**config.mk**
```make
export PLATFORM = asap7
export DESIGN_NAME = pll_clock_manager
export DESIGN_NICKNAME = d
export VERILOG_FILES = /design/src/rtl/pll_clock_manager.sv
export SDC_FILE = /design/constraint.sdc
export NUM_CORES = 1
export LEC_CHECK = 0
export BUFFER_PORTS_ARGS = -buffer_cell BUFx2_ASAP7_75t_R
export CELL_PAD_IN_SITES_DETAIL_PLACEMENT = 1
export CELL_PAD_IN_SITES_GLOBAL_PLACEMENT = 2
export CORE_AREA = 1 1 12.6 9.4
export CORNER = BC
export CTS_BUF_LIST = BUFx4_ASAP7_75t_R BUFx8_ASAP7_75t_R BUFx16f_ASAP7_75t_R
export CTS_CLUSTER_SIZE = 12
export DETAILED_ROUTE_END_ITERATION = 8
export DIE_AREA = 0 0 13.6 10.4
export PLACE_DENSITY_LB_ADDON = 0.1
export SLEW_MARGIN = 20
export SYNTH_ARGS = -nofsm -noshare
export SYNTH_HDL_FRONTEND = slang
export SYNTH_SLANG_ARGS = --single-unit
```
**constraint.sdc**
```tcl
# times in ps, capacitances in fF
create_clock -name clk -period 290 [get_ports clk]
set_input_delay 58 -clock clk [delete_from_list [all_inputs] [get_ports clk]]
set_output_delay 58 -clock clk [all_outputs]
set_load 2 [all_outputs]
```
**src/rtl/pll_clock_manager.sv**
```systemverilog
// Supervisory controller for the iCE40 PLL: sequences PLL reset and lock acquisition,
// qualifies lock stability, retries on loss, falls back to bypass, and drives clock enables.
module pll_clock_manager #(
    parameter int PLL_RST_CYCLES     = 16,
    parameter int LOCK_TIMEOUT       = 1024,
    parameter int LOCK_STABLE_CYCLES = 64,
    parameter int MAX_RETRIES        = 3,
    parameter int NUM_CE             = 2,
    parameter int DIV_WIDTH          = 8
) (
    input  logic                                 clk,
    input  logic                                 RESET,
    input  logic                                 pll_lock,
    input  logic                                 relock_req,
    input  logic [NUM_CE*DIV_WIDTH-1:0]          ce_div,
    output logic                                 pll_resetb,
    output logic                                 pll_bypass,
    output logic                                 sys_reset_n,
    output logic                                 locked,
    output logic                                 fault,
    output logic [$clog2(MAX_RETRIES+1)-1:0]     retry_count,
    output logic [NUM_CE-1:0]                    ce,
    output logic [2:0]                           dbg_state
);

    // Handshake: relock_req is a one-cycle request with no ready; it is acted on only
    // in RUN or BYPASS and silently dropped in every other state.

    localparam int RW    = $clog2(MAX_RETRIES + 1);
    localparam int T_MAX = (LOCK_TIMEOUT > PLL_RST_CYCLES) ?
                           ((LOCK_TIMEOUT > LOCK_STABLE_CYCLES) ? LOCK_TIMEOUT : LOCK_STABLE_CYCLES) :
                           ((PLL_RST_CYCLES > LOCK_STABLE_CYCLES) ? PLL_RST_CYCLES : LOCK_STABLE_CYCLES);
    localparam int TW    = $clog2(T_MAX + 1);

    localparam logic [TW-1:0] RST_LAST = TW'(PLL_RST_CYCLES - 1);
    localparam logic [TW-1:0] TO_LAST  = TW'(LOCK_TIMEOUT - 1);
    localparam logic [TW-1:0] STB_LAST = TW'(LOCK_STABLE_CYCLES - 1);
    localparam logic [RW-1:0] RETRY_MAX = RW'(MAX_RETRIES);

    typedef enum logic [2:0] {
        PLL_RST   = 3'd0,
        WAIT_LOCK = 3'd1,
        STABLE    = 3'd2,
        RUN       = 3'd3,
        FAIL      = 3'd4,
        BYPASS    = 3'd5
    } state_t;

    state_t        state, state_next;
    logic [TW-1:0] timer, timer_next;
    logic [RW-1:0] retry_next, retry_inc;
    logic          lock_meta, lock_s;

    // Two-flop synchroniser; lock_meta must never feed any other logic.
    always_ff @(posedge clk or negedge RESET) begin
        if (!RESET) begin
            lock_meta <= 1'b0;
            lock_s    <= 1'b0;
        end else begin
            lock_meta <= pll_lock;
            lock_s    <= lock_meta;
        end
    end

    assign retry_inc = (retry_count == RETRY_MAX) ? retry_count : retry_count + RW'(1);

    always_comb begin
        state_next = state;
        timer_next = timer;
        retry_next = retry_count;
        case (state)
            PLL_RST: begin
                if (timer == RST_LAST) begin
                    state_next = WAIT_LOCK;
                    timer_next = '0;
                end else begin
                    timer_next = timer + TW'(1);
                end
            end
            WAIT_LOCK: begin
                if (lock_s) begin
                    state_next = STABLE;
                    timer_next = '0;
                end else if (timer == TO_LAST) begin
                    state_next = FAIL;
                    timer_next = '0;
                end else begin
                    timer_next = timer + TW'(1);
                end
            end
            STABLE: begin
                if (!lock_s) begin
                    state_next = FAIL;
                    timer_next = '0;
                end else if (timer == STB_LAST) begin
                    state_next = RUN;
                    timer_next = '0;
                end else begin
                    timer_next = timer + TW'(1);
                end
            end
            RUN: begin
                // Lock loss takes priority over a coincident relock request.
                if (!lock_s) begin
                    state_next = FAIL;
                end else if (relock_req) begin
                    state_next = PLL_RST;
                    retry_next = '0;
                end
                timer_next = '0;
            end
            FAIL: begin
                retry_next = retry_inc;
                timer_next = '0;
                state_next = (retry_inc == RETRY_MAX) ? BYPASS : PLL_RST;
            end
            BYPASS: begin
                if (relock_req) begin
                    state_next = PLL_RST;
                    retry_next = '0;
                end
                timer_next = '0;
            end
            default: begin
                state_next = PLL_RST;
                timer_next = '0;
            end
        endcase
    end

    always_ff @(posedge clk or negedge RESET) begin
        if (!RESET) begin
            state       <= PLL_RST;
            timer       <= '0;
            retry_count <= '0;
            sys_reset_n <= 1'b0;
            locked      <= 1'b0;
            fault       <= 1'b0;
        end else begin
            state       <= state_next;
            timer       <= timer_next;
            retry_count <= retry_next;
            sys_reset_n <= (state == RUN) || (state == BYPASS);
            locked      <= (state == RUN);
            fault       <= (state == BYPASS);
        end
    end

    assign pll_resetb = (state != PLL_RST);
    assign pll_bypass = (state == BYPASS);
    assign dbg_state  = state;

    for (genvar i = 0; i < NUM_CE; i++) begin : g_ce
        logic [DIV_WIDTH-1:0] cnt;
        logic [DIV_WIDTH-1:0] div;
        logic [DIV_WIDTH-1:0] last;

        assign div  = ce_div[i*DIV_WIDTH +: DIV_WIDTH];
        // A zero divisor is treated as one, so last is 0 for both.
        assign last = (div == '0) ? '0 : div - DIV_WIDTH'(1);

        always_ff @(posedge clk or negedge RESET) begin
            if (!RESET) begin
                cnt   <= '0;
                ce[i] <= 1'b0;
            end else if (!sys_reset_n) begin
                cnt   <= '0;
                ce[i] <= 1'b0;
            end else if (cnt >= last) begin
                cnt   <= '0;
                ce[i] <= 1'b1;
            end else begin
                cnt   <= cnt + DIV_WIDTH'(1);
                ce[i] <= 1'b0;
            end
        end
    end

endmodule

```
==> results of run 1 <==
[metal layers]
metal | global-route usage | routed length (um) | vias to the layer above
M7 | 0 | 0 | -
M6 | 0 | 0 | 0
M5 | 0.01659 | 19 | 0
M4 | 0.02430 | 49 | 22
M3 | 0.1052 | 300 | 94
M2 | 0.1626 | 321 | 1455
M1 | - | - | 1017
[cells by family after synthesis]
logic type | count (synthesis) | share of synthesized area
AO/OA/AOI/OAI | 58 | 0.1847
XOR/XNOR | 13 | 0.05693
adder cells (fa/ha/maj) | 1 | 0.003583
buffers and inverters | 41 | 0.06807
flip-flops | 39 | 0.4037
other | 1 | 0.001194
AND/OR/NAND/NOR | 110 | 0.2818
[final cells by class]
| cell class | count | area, um^2 | area share |
|---|---|---|---|
| clock buffers | 6 | 0.6853 | 0.01638 |
| clock inverters | 2 | 0.1312 | 0.003136 |
| inverters | 26 | 1.137 | 0.02718 |
| multi-input cells | 182 | 19.30 | 0.4613 |
| flip-flops and latches | 39 | 14.78 | 0.3533 |
| well taps | 60 | 1.750 | 0.04181 |
| tie cells | 39 | 1.706 | 0.04077 |
| repair buffers | 32 | 2.347 | 0.05610 |
[cell usage in the layout (no fill, tap or decap), types with 10 or more instances in the layout]
cell type     n
AND2x2       14
OR3x1        16
NOR2x1       10
TIEHIx1      39
NAND2x1      15
DFFASRHQNx1  39
AND3x1       18
BUFx2        31
AO21x1       16
XOR2x2       10
INVx1        26
[worst min path at each step]
stage	startpoint	slack (ps)	endpoint
after CTS	pll_lock	13	lock_meta$_DFF_PN0_
after global routing	pll_lock	11	lock_meta$_DFF_PN0_
after global placement	lock_meta$_DFF_PN0_	31	lock_s$_DFF_PN0_
after detailed placement	lock_meta$_DFF_PN0_	31	lock_s$_DFF_PN0_
after floorplan	lock_meta$_DFF_PN0_	31	lock_s$_DFF_PN0_
final	pll_lock	13	lock_meta$_DFF_PN0_
[where the power goes]
part / total (mW) / switching (mW) / internal [mW]
logic: 0.269 / 0.144 / 0.125
registers: 0.227 / 0.0466 / 0.180
clock network: 0.130 / 0.0698 / 0.0597
[worst max-delay path, stage by stage (launching register included)]
cell and delay [ps]:
DFFASRHQNx1 60, OR5x1 48, OR5x1 44, NOR2x1 14, AO21x1 21, NAND2x1 11, OA211x2 27
[stage by stage]
| step | power, mW | util | setup WS [ps] | cell area, um^2 |
|---|---|---|---|---|
| 2_1_floorplan | 0.4447 | - | 53.97 | 38.29 |
| 3_3_place_gp | 0.5002 | 0.4383 | 32.79 | 41.03 |
| 3_5_place_dp | 0.5010 | 0.4383 | 30.02 | 41.03 |
| 4_1_cts | 0.6308 | 0.4470 | 55.64 | 41.84 |
| 5_1_grt | 0.6515 | 0.4470 | 49.00 | 41.84 |
| 6_report | 0.6252 | 0.4470 | 57.73 | 41.84 |
[sequential cells by signal, summed over array words and instances, names as in the netlist]
register     cells
ce               2
dbg_state        3
fault            1
g_ce.cnt        16
lock_meta        1
lock_s           1
locked           1
retry_count      2
sys_reset_n      1
timer           11
==> metrics.txt, run 1 <==
status finished clean; core area 93.60 um^2; largest net degree at the start of global routing 40; CTS Buf Count 5; Fmax 4305 MHz; worst-path fanout max 6; Tmin final 232.3 ps; Required @ worst endpoint 328 ps; H-tree depth 2; maximum vdd drop 3.534 mV; Max Cap Viol 0; WP data arrival 270 ps; setup TNS 0 ps; vias in the first global route 2,477; Netlist cell types 39; max-slew violations 0; Vias/cell 6.705; row cnt 30; HPWL Detailed 517 um; WL/cell 1.790 um; post-CTS setup buffers 0; I/O pins 32; drt drc 0; Fillers 618; dpl cells 378; layout cell share with drive strength beyond 1 0.3190; #FFs+latches synth 39; Critical path destination timer[1]$_DFF_PN0_; Inserted Diodes 0; final wirelength 691 um; startpoint types flip-flop; GP Congestion 0.5306; clock tree sinks 39; top-count cell post-synth DFFASRHQNx1; clock root buffer master BUFx4; R2R Path Start timer[0]$_DFF_PN0_; CTS max path bufs 2; Slew headroom 0.5878; Starting Density 0.3913; Clk pin slew, worst setup/hold paths 18 ps; synthesized area 36.63 um^2; Main synth FF type DFFASRHQNx1; top cells by count, synth DFFASRHQNx1 (39), INVx1 (26), AND3x1 (18); wire length of the first global-routing pass 1153 um; RR Endpoint timer[1]$_DFF_PN0_; RSZ-0062 raised after global routing no; DIE HEIGHT 10.40 um; hold path depth 1; ANT nets after route 0; grt total ovfl 0; tightest hold margin 13.04 ps; R2R cell count 6; Tcrit/Tclk final 0.8009; Yosys top cell area share 0.4037; Syn Area/Cell 0.1393 um^2; CP endpoint kind flip-flop; DRT Pass-1 Iters 3; Layout Cells excl Fill 386; final setup fails 0; register area share after synthesis 0.4037; GRT Total Usage 0.06234; kind of critical path flip-flop to flip-flop; cts hold-fix bufs 0; IO Port Bufs 31; Worst Hold Class primary input to flip-flop; Syn Inst Count 263; post_cts resized 0; top area cells in the synthesized netlist DFFASRHQNx1 (40%), XOR2x2 (4.4%), AND3x1 (4.3%); CTS tree built; worst skew pair latency 42 ps; worst-margin pin slew 131.9 ps; post-synth top area cell DFFASRHQNx1; Ys Warns 1; Setup crit start timer[0]$_DFF_PN0_; number of DRC markers in iteration 0 65; LEAKAGE 19.97 nW; Hold Fails Final Rpt 0; routed vias 2,588; Pwr per Cell Area 14,940 mW/mm^2; Die ar. 141.4 um^2; Synth-to-Final Area Change 14.25%; die outline width 13.60 um; ys async rst share 1.000; nets 345; reg2reg setup slack 58 ps; clock skew 2.764 ps
Power figures use the tool's default switching activity.
==> run 2: changes to the inputs <==
Clock period 290 ps to 240 ps, I/O delays scaled along.
==> run 2 against run 1 <==
Die area unchanged. Cell count up 4.9%. Clock power up 35%. Non-clock buffer count up 19. Register-to-register slack worse by 37 ps. Utilization up 1.9 points. Clock skew down 0.58 ps. Total power up 29%. Critical path depth down 2. Global-route usage up 0.20 points. Clock-buffer cell count up 2. Sequential power up 12%. Critical path type is now flip-flop to output pin. Largest cell class unchanged. Highest routed layer unchanged.
==> metrics.txt, run 2 (synthesis gave the netlist of run 1 again) <==
Hold Fails Final Rpt 0 (unchanged); startpoint types flip-flop (unchanged); Vias/cell 6.701 (was 6.705); clock root buffer master BUFx4 (unchanged); worst-path fanout max 6 (unchanged); post_cts resized 0 (unchanged); setup TNS 0 ps (unchanged); hold path depth 1 (unchanged); CTS tree built (unchanged); Inserted Diodes 0 (unchanged); RSZ-0062 raised after global routing no (unchanged); Layout Cells excl Fill 405 (was 386); R2R cell count 6 (unchanged); Die ar. 141.4 um^2 (unchanged); drt drc 0 (unchanged); GRT Total Usage 0.06436 (was 0.06234); Clk pin slew, worst setup/hold paths 16 ps (was 18 ps); CTS Buf Count 5 (unchanged); Setup Slack @ Placement -2.264 ps (was 30.02 ps); post-layout util 0.4664 (was 0.4470); worst skew pair latency 42 ps (about the same); Fillers 648 (was 618); worst-margin pin slew 130.3 ps (was 131.9 ps); HPWL Detailed 543.3 um (was 517 um); status finished clean (unchanged); LEAKAGE 21.83 nW (was 19.97 nW); Slowest-stage cell, CP DFFASRHQNx1 (unchanged); Synth-to-Final Area Change 19.19% (was 14.25%); Design Power 0.8094 mW (was 0.6252 mW); max FFs per register 16 (unchanged); Reg power frac 0.315 (was 0.363); tightest hold margin 3.560 ps (was 13.04 ps); fin area 43.65 um^2 (was 41.84 um^2); Max stage delay on crit path 54 ps (was 60 ps); grt total ovfl 0 (unchanged); Required @ worst endpoint 192 ps (was 328 ps); final setup fails 0 (unchanged); maximum vdd drop 5.094 mV (was 3.534 mV); dpl cells 397 (was 378); GP Congestion 0.5249 (was 0.5306); P_sw 0.3146 mW (was 0.2599 mW); Tcrit/Tclk final 0.9133; Slew headroom 0.5930 (was 0.5878); layout cell share with drive strength beyond 1 0.3565 (was 0.3190); Tmin final 219.2 ps; vias in the first global route 2,632 (was 2,477); nets 364 (was 345); clock tree sinks 39 (unchanged); Starting Density 0.3913 (unchanged); reg2reg setup slack 21 ps (was 58 ps); clock skew 2.181 ps (was 2.764 ps); most frequent cells in the layout DFFASRHQNx1 (39), TIEHIx1 (39), BUFx2 (31), INVx1 (26), BUFx3 (20) (was DFFASRHQNx1 (39), TIEHIx1 (39), BUFx2 (31), INVx1 (26), AND3x1 (18)); final wirelength 709 um (was 691 um); DRT Pass-1 Iters 4 (was 3); ANT nets after route 0 (unchanged); final worst setup slack 20.81 ps (was 57.73 ps); IO Port Bufs 31 (unchanged); I/O pins 32 (unchanged); die outline width 13.60 um (unchanged); number of DRC markers in iteration 0 47 (was 65); DP Area 42.69 um^2 (was 41.03 um^2); Fmax 4562 MHz; WP data arrival 171 ps (was 270 ps); Reg with most FFs g_ce.cnt (unchanged); H-tree depth 2 (unchanged); critical path cell sequence INVx1 > BUFx3 > AND3x1 > BUFx2 (was OR5x1 > OR5x1 > NOR2x1 > AO21x1 > NAND2x1 > OA211x2); cts hold-fix bufs 0 (unchanged); row cnt 30 (unchanged); routed vias 2,714 (was 2,588); max-slew violations 0 (unchanged); power share of the clock group 0.217 (was 0.207); DIE HEIGHT 10.40 um (unchanged); largest net degree at the start of global routing 40 (unchanged); Pwr per Cell Area 18,540 mW/mm^2 (was 14,940 mW/mm^2); combinational fraction of design power 0.468 (was 0.430); post-CTS setup buffers 0 (unchanged); Int Power 0.4947 mW (was 0.3653 mW); wire length of the first global-routing pass 1193 um (was 1153 um); CTS max path bufs 2 (unchanged); Worst Hold Class primary input to flip-flop (unchanged); CP endpoint kind output pin (was flip-flop); sw frac 0.3887 (was 0.4156); core area 93.60 um^2 (unchanged); WL/cell 1.751 um (was 1.790 um); Max Cap Viol 0 (unchanged); kind of critical path flip-flop to output pin (was flip-flop to flip-flop)
[run 2: area by class of cell]
cell class / count / area [um^2] / share of cell area
multi-input combinational: 182 / 19.30 / 0.4422
clock buffer: 8 / 0.9623 / 0.02204
sequential: 39 / 14.78 / 0.3387
timing repair buffer: 51 / 4.010 / 0.09185
tap: 60 / 1.750 / 0.04008
tie: 39 / 1.706 / 0.03908
inverter: 26 / 1.137 / 0.02605
[run 2: layer usage]
metal  routed length, um  track usage
M2                   330       0.1614
M3                   314       0.1159
M4                    42      0.02401
M5                    21      0.01570
M6                     0            0
M7                     0            0
[run 2: final timing paths]
path                                               start                        to
worst min-delay path                            pll_lock       lock_meta$_DFF_PN0_
min in group asynchronous                          RESET        timer[8]$_DFF_PN0_
max in group asynchronous                          RESET  g_ce[1].cnt[5]$_DFF_PN0_
worst max-delay path            dbg_state[2]$_DFFE_PN0P_                pll_bypass
worst min register to register       lock_meta$_DFF_PN0_          lock_s$_DFF_PN0_
worst max register to register  g_ce[1].cnt[1]$_DFF_PN0_  g_ce[1].cnt[7]$_DFF_PN0_
[run 2: power groups by stage]
| stage | combinational [mW] | sequential (mW) | clock [mW] |
|---|---|---|---|
| after CTS | 0.383 | 0.256 | 0.179 |
| after detailed placement | 0.382 | 0.260 | 0 |
| final | 0.379 | 0.255 | 0.175 |
| after global routing | 0.400 | 0.258 | 0.186 |
| after floorplan | 0.280 | 0.257 | 0 |
| after global placement | 0.380 | 0.260 | 0 |
[run 2: critical path: cells and delay by family, from the launching register on]
family / cells / cell delay, ps
buffers and inverters: 3 / 51
AND/OR/NAND/NOR: 1 / 24
flip-flops: 1 / 54
==> run 3: changes to the inputs <==
Settings changed: CORE_AREA 1 1 12.6 9.4 to 1 1 12.4 9.3, CTS_BUF_LIST BUFx4_ASAP7_75t_R BUFx8_ASAP7_75t_R BUFx16f_ASAP7_75t_R to BUFx8_ASAP7_75t_R, DIE_AREA 0 0 13.6 10.4 to 0 0 13.4 10.3, HOLD_SLACK_MARGIN set to 8.0.
==> run 3 against run 2 <==
Cell count is 0.49% higher. Critical path depth rose by 2. Sequential share of layout area down 0.29 points. Non-clock buffer count up 2. Clock power grew 17%. Flip-flop and latch count stayed put. Hold slack better by 18 ps. First-iteration DRC count is 85% higher. Global-route usage fell by 0.23 points. Cell area is 0.87% higher. Setup slack gained 2.0 ps. Highest routed layer unchanged.
==> metrics.txt, run 3 (synthesis gave the netlist of run 1 again) <==
status finished clean (unchanged); Pwr per Cell Area 19,060 mW/mm^2 (was 18,540 mW/mm^2); Worst Hold Class primary input to flip-flop (unchanged); Fillers 637 (was 648); final wirelength 691 um (was 709 um); layout cell share with drive strength beyond 1 0.3602 (was 0.3565); Fmax 4605 MHz (was 4562 MHz); die outline width 13.40 um (was 13.60 um); clock skew 2.235 ps (was 2.181 ps); kind of critical path flip-flop to flip-flop (was flip-flop to output pin); vias in the first global route 2,459 (was 2,632); Hold Fails Final Rpt 0 (unchanged); wire length of the first global-routing pass 1131 um (was 1193 um); Reg power frac 0.299 (was 0.315); RSZ-0062 raised after global routing no (unchanged); clock root buffer master BUFx8 (was BUFx4); power share of the clock group 0.244 (was 0.217); dpl cells 398 (was 397); max-slew violations 0 (unchanged); row cnt 30 (unchanged); Required @ worst endpoint 272 ps (was 192 ps); setup TNS 0 ps (unchanged); Die ar. 138.0 um^2 (was 141.4 um^2); Design Power 0.8394 mW (was 0.8094 mW); routed vias 2,731 (was 2,714); core area 91.85 um^2 (was 93.60 um^2); GRT Total Usage 0.06208 (was 0.06436); post_cts resized 0 (unchanged); IO Port Bufs 31 (unchanged); worst skew pair latency 37 ps (was 42 ps); CTS Buf Count 5 (unchanged); nets 366 (was 364); LEAKAGE 22.23 nW (was 21.83 nW); CTS tree built (unchanged); combinational fraction of design power 0.457 (was 0.468); ANT nets after route 0 (unchanged); I/O pins 32 (unchanged); hold wc startpoint pll_lock (unchanged); sw frac 0.3864 (was 0.3887); startpoint types flip-flop (unchanged); WL/cell 1.698 um (was 1.751 um); clock tree sinks 39 (unchanged); final setup fails 0 (unchanged); HPWL Detailed 523 um (was 543.3 um); Clk pin slew, worst setup/hold paths 12 ps (was 16 ps); WP data arrival 249 ps (was 171 ps); Int Power 0.5150 mW (was 0.4947 mW); DIE HEIGHT 10.30 um (was 10.40 um); worst-margin pin slew 133.2 ps (was 130.3 ps); Vias/cell 6.710 (was 6.701); CTS max path bufs 2 (unchanged); final worst setup slack 22.84 ps (was 20.81 ps); CP endpoint kind flip-flop (was output pin); DRT Pass-1 Iters 3 (was 4); maximum vdd drop 4.387 mV (was 5.094 mV); R2R Path Start timer[3]$_DFF_PN0_ (was g_ce[1].cnt[1]$_DFF_PN0_); Layout Cells excl Fill 407 (was 405); H-tree depth 2 (unchanged); Max Cap Viol 0 (unchanged); Setup crit start timer[3]$_DFF_PN0_ (was dbg_state[2]$_DFFE_PN0P_); max FFs per register 16 (unchanged); Setup Slack @ Placement -4.633 ps (was -2.264 ps); Inserted Diodes 0 (unchanged); Reg with most FFs g_ce.cnt (unchanged); grt total ovfl 0 (unchanged); Starting Density 0.3987 (was 0.3913); post-layout util 0.4794 (was 0.4664); number of DRC markers in iteration 0 87 (was 47); Synth-to-Final Area Change 20.22% (was 19.19%); most frequent cells in the layout DFFASRHQNx1 (39), TIEHIx1 (39), BUFx2 (32), INVx1 (26), BUFx3 (21) (was DFFASRHQNx1 (39), TIEHIx1 (39), BUFx2 (31), INVx1 (26), BUFx3 (20)); Tmin final 217.2 ps (was 219.2 ps); Slew headroom 0.5837 (was 0.5930); P_sw 0.3244 mW (was 0.3146 mW); largest net degree at the start of global routing 40 (unchanged); worst-path fanout max 5 (was 6); GP Congestion 0.5294 (was 0.5249); post-CTS setup buffers 0 (unchanged); drt drc 0 (unchanged); Tcrit/Tclk final 0.9048 (was 0.9133)
[run 3: cell count changes in the layout (fill, tap and decap cells not counted), sizes merged]
cell  delta
INV      +2
[run 3: final timing paths]
path	endpoint	slack (ps)	cells after the start
max in group asynchronous	g_ce[0].cnt[0]$_DFF_PN0_	181	1
min reg2reg	lock_s$_DFF_PN0_	31	1
max reg2reg	timer[1]$_DFF_PN0_	23	6
min	lock_meta$_DFF_PN0_	21	2
min in group asynchronous	timer[7]$_DFF_PN0_	29	1
max	timer[1]$_DFF_PN0_	23	6
[run 3: layout make-up]
| cell class | instances | area (um^2) | area share |
|---|---|---|---|
| Multi-Input combinational cell | 182 | 19.30 | 0.4384 |
| Inverter | 26 | 1.137 | 0.02583 |
| Timing Repair Buffer | 53 | 4.170 | 0.09470 |
| Tap cell | 60 | 1.750 | 0.03974 |
| Tie cell | 39 | 1.706 | 0.03874 |
| Clock inverter | 2 | 0.1312 | 0.002980 |
| Sequential cell | 39 | 14.78 | 0.3358 |
| Clock buffer | 6 | 1.050 | 0.02384 |
[run 3: worst max-delay path, cell delays in order, from the launching register on]
cell	delay, ps
DFFASRHQNx1	48
OR5x1	44
OR5x1	44
NOR2x1	14
AO21x1	21
NAND2x1	12
OA211x2	27
[run 3: stage by stage]
| stage | hold slack (ps) | area, um^2 |
|---|---|---|
| after global placement | 30.91 | 42.78 |
| after CTS | 9.433 | 43.96 |
| after detailed placement | 31.75 | 42.78 |
| final | 21.32 | 44.03 |
| after global routing | 19.71 | 44.03 |
| after floorplan | 30.83 | 38.29 |
[run 3: layer usage]
metal	GRT usage	wire length, um	up-vias
M5	0.01775	19	0
M3	0.1068	304	119
M1	-	-	1059
M2	0.1601	322	1532
M4	0.02171	45	21
M6	0	0	0
M7	0	0	-
[run 3: power by group through the flow]
stage,combinational (mW),sequential (mW),clock (mW)
CTS,0.387,0.252,0.207
floorplan,0.280,0.257,0
finish,0.383,0.251,0.205
detailed placement,0.386,0.256,0
global placement,0.384,0.256,0
global route,0.403,0.255,0.214
[run 3: repair_timing]
action	in CTS	in global routing
hold buffers	0	1
endpoints found under the setup margin	0	0
endpoints found under the hold margin	0	1
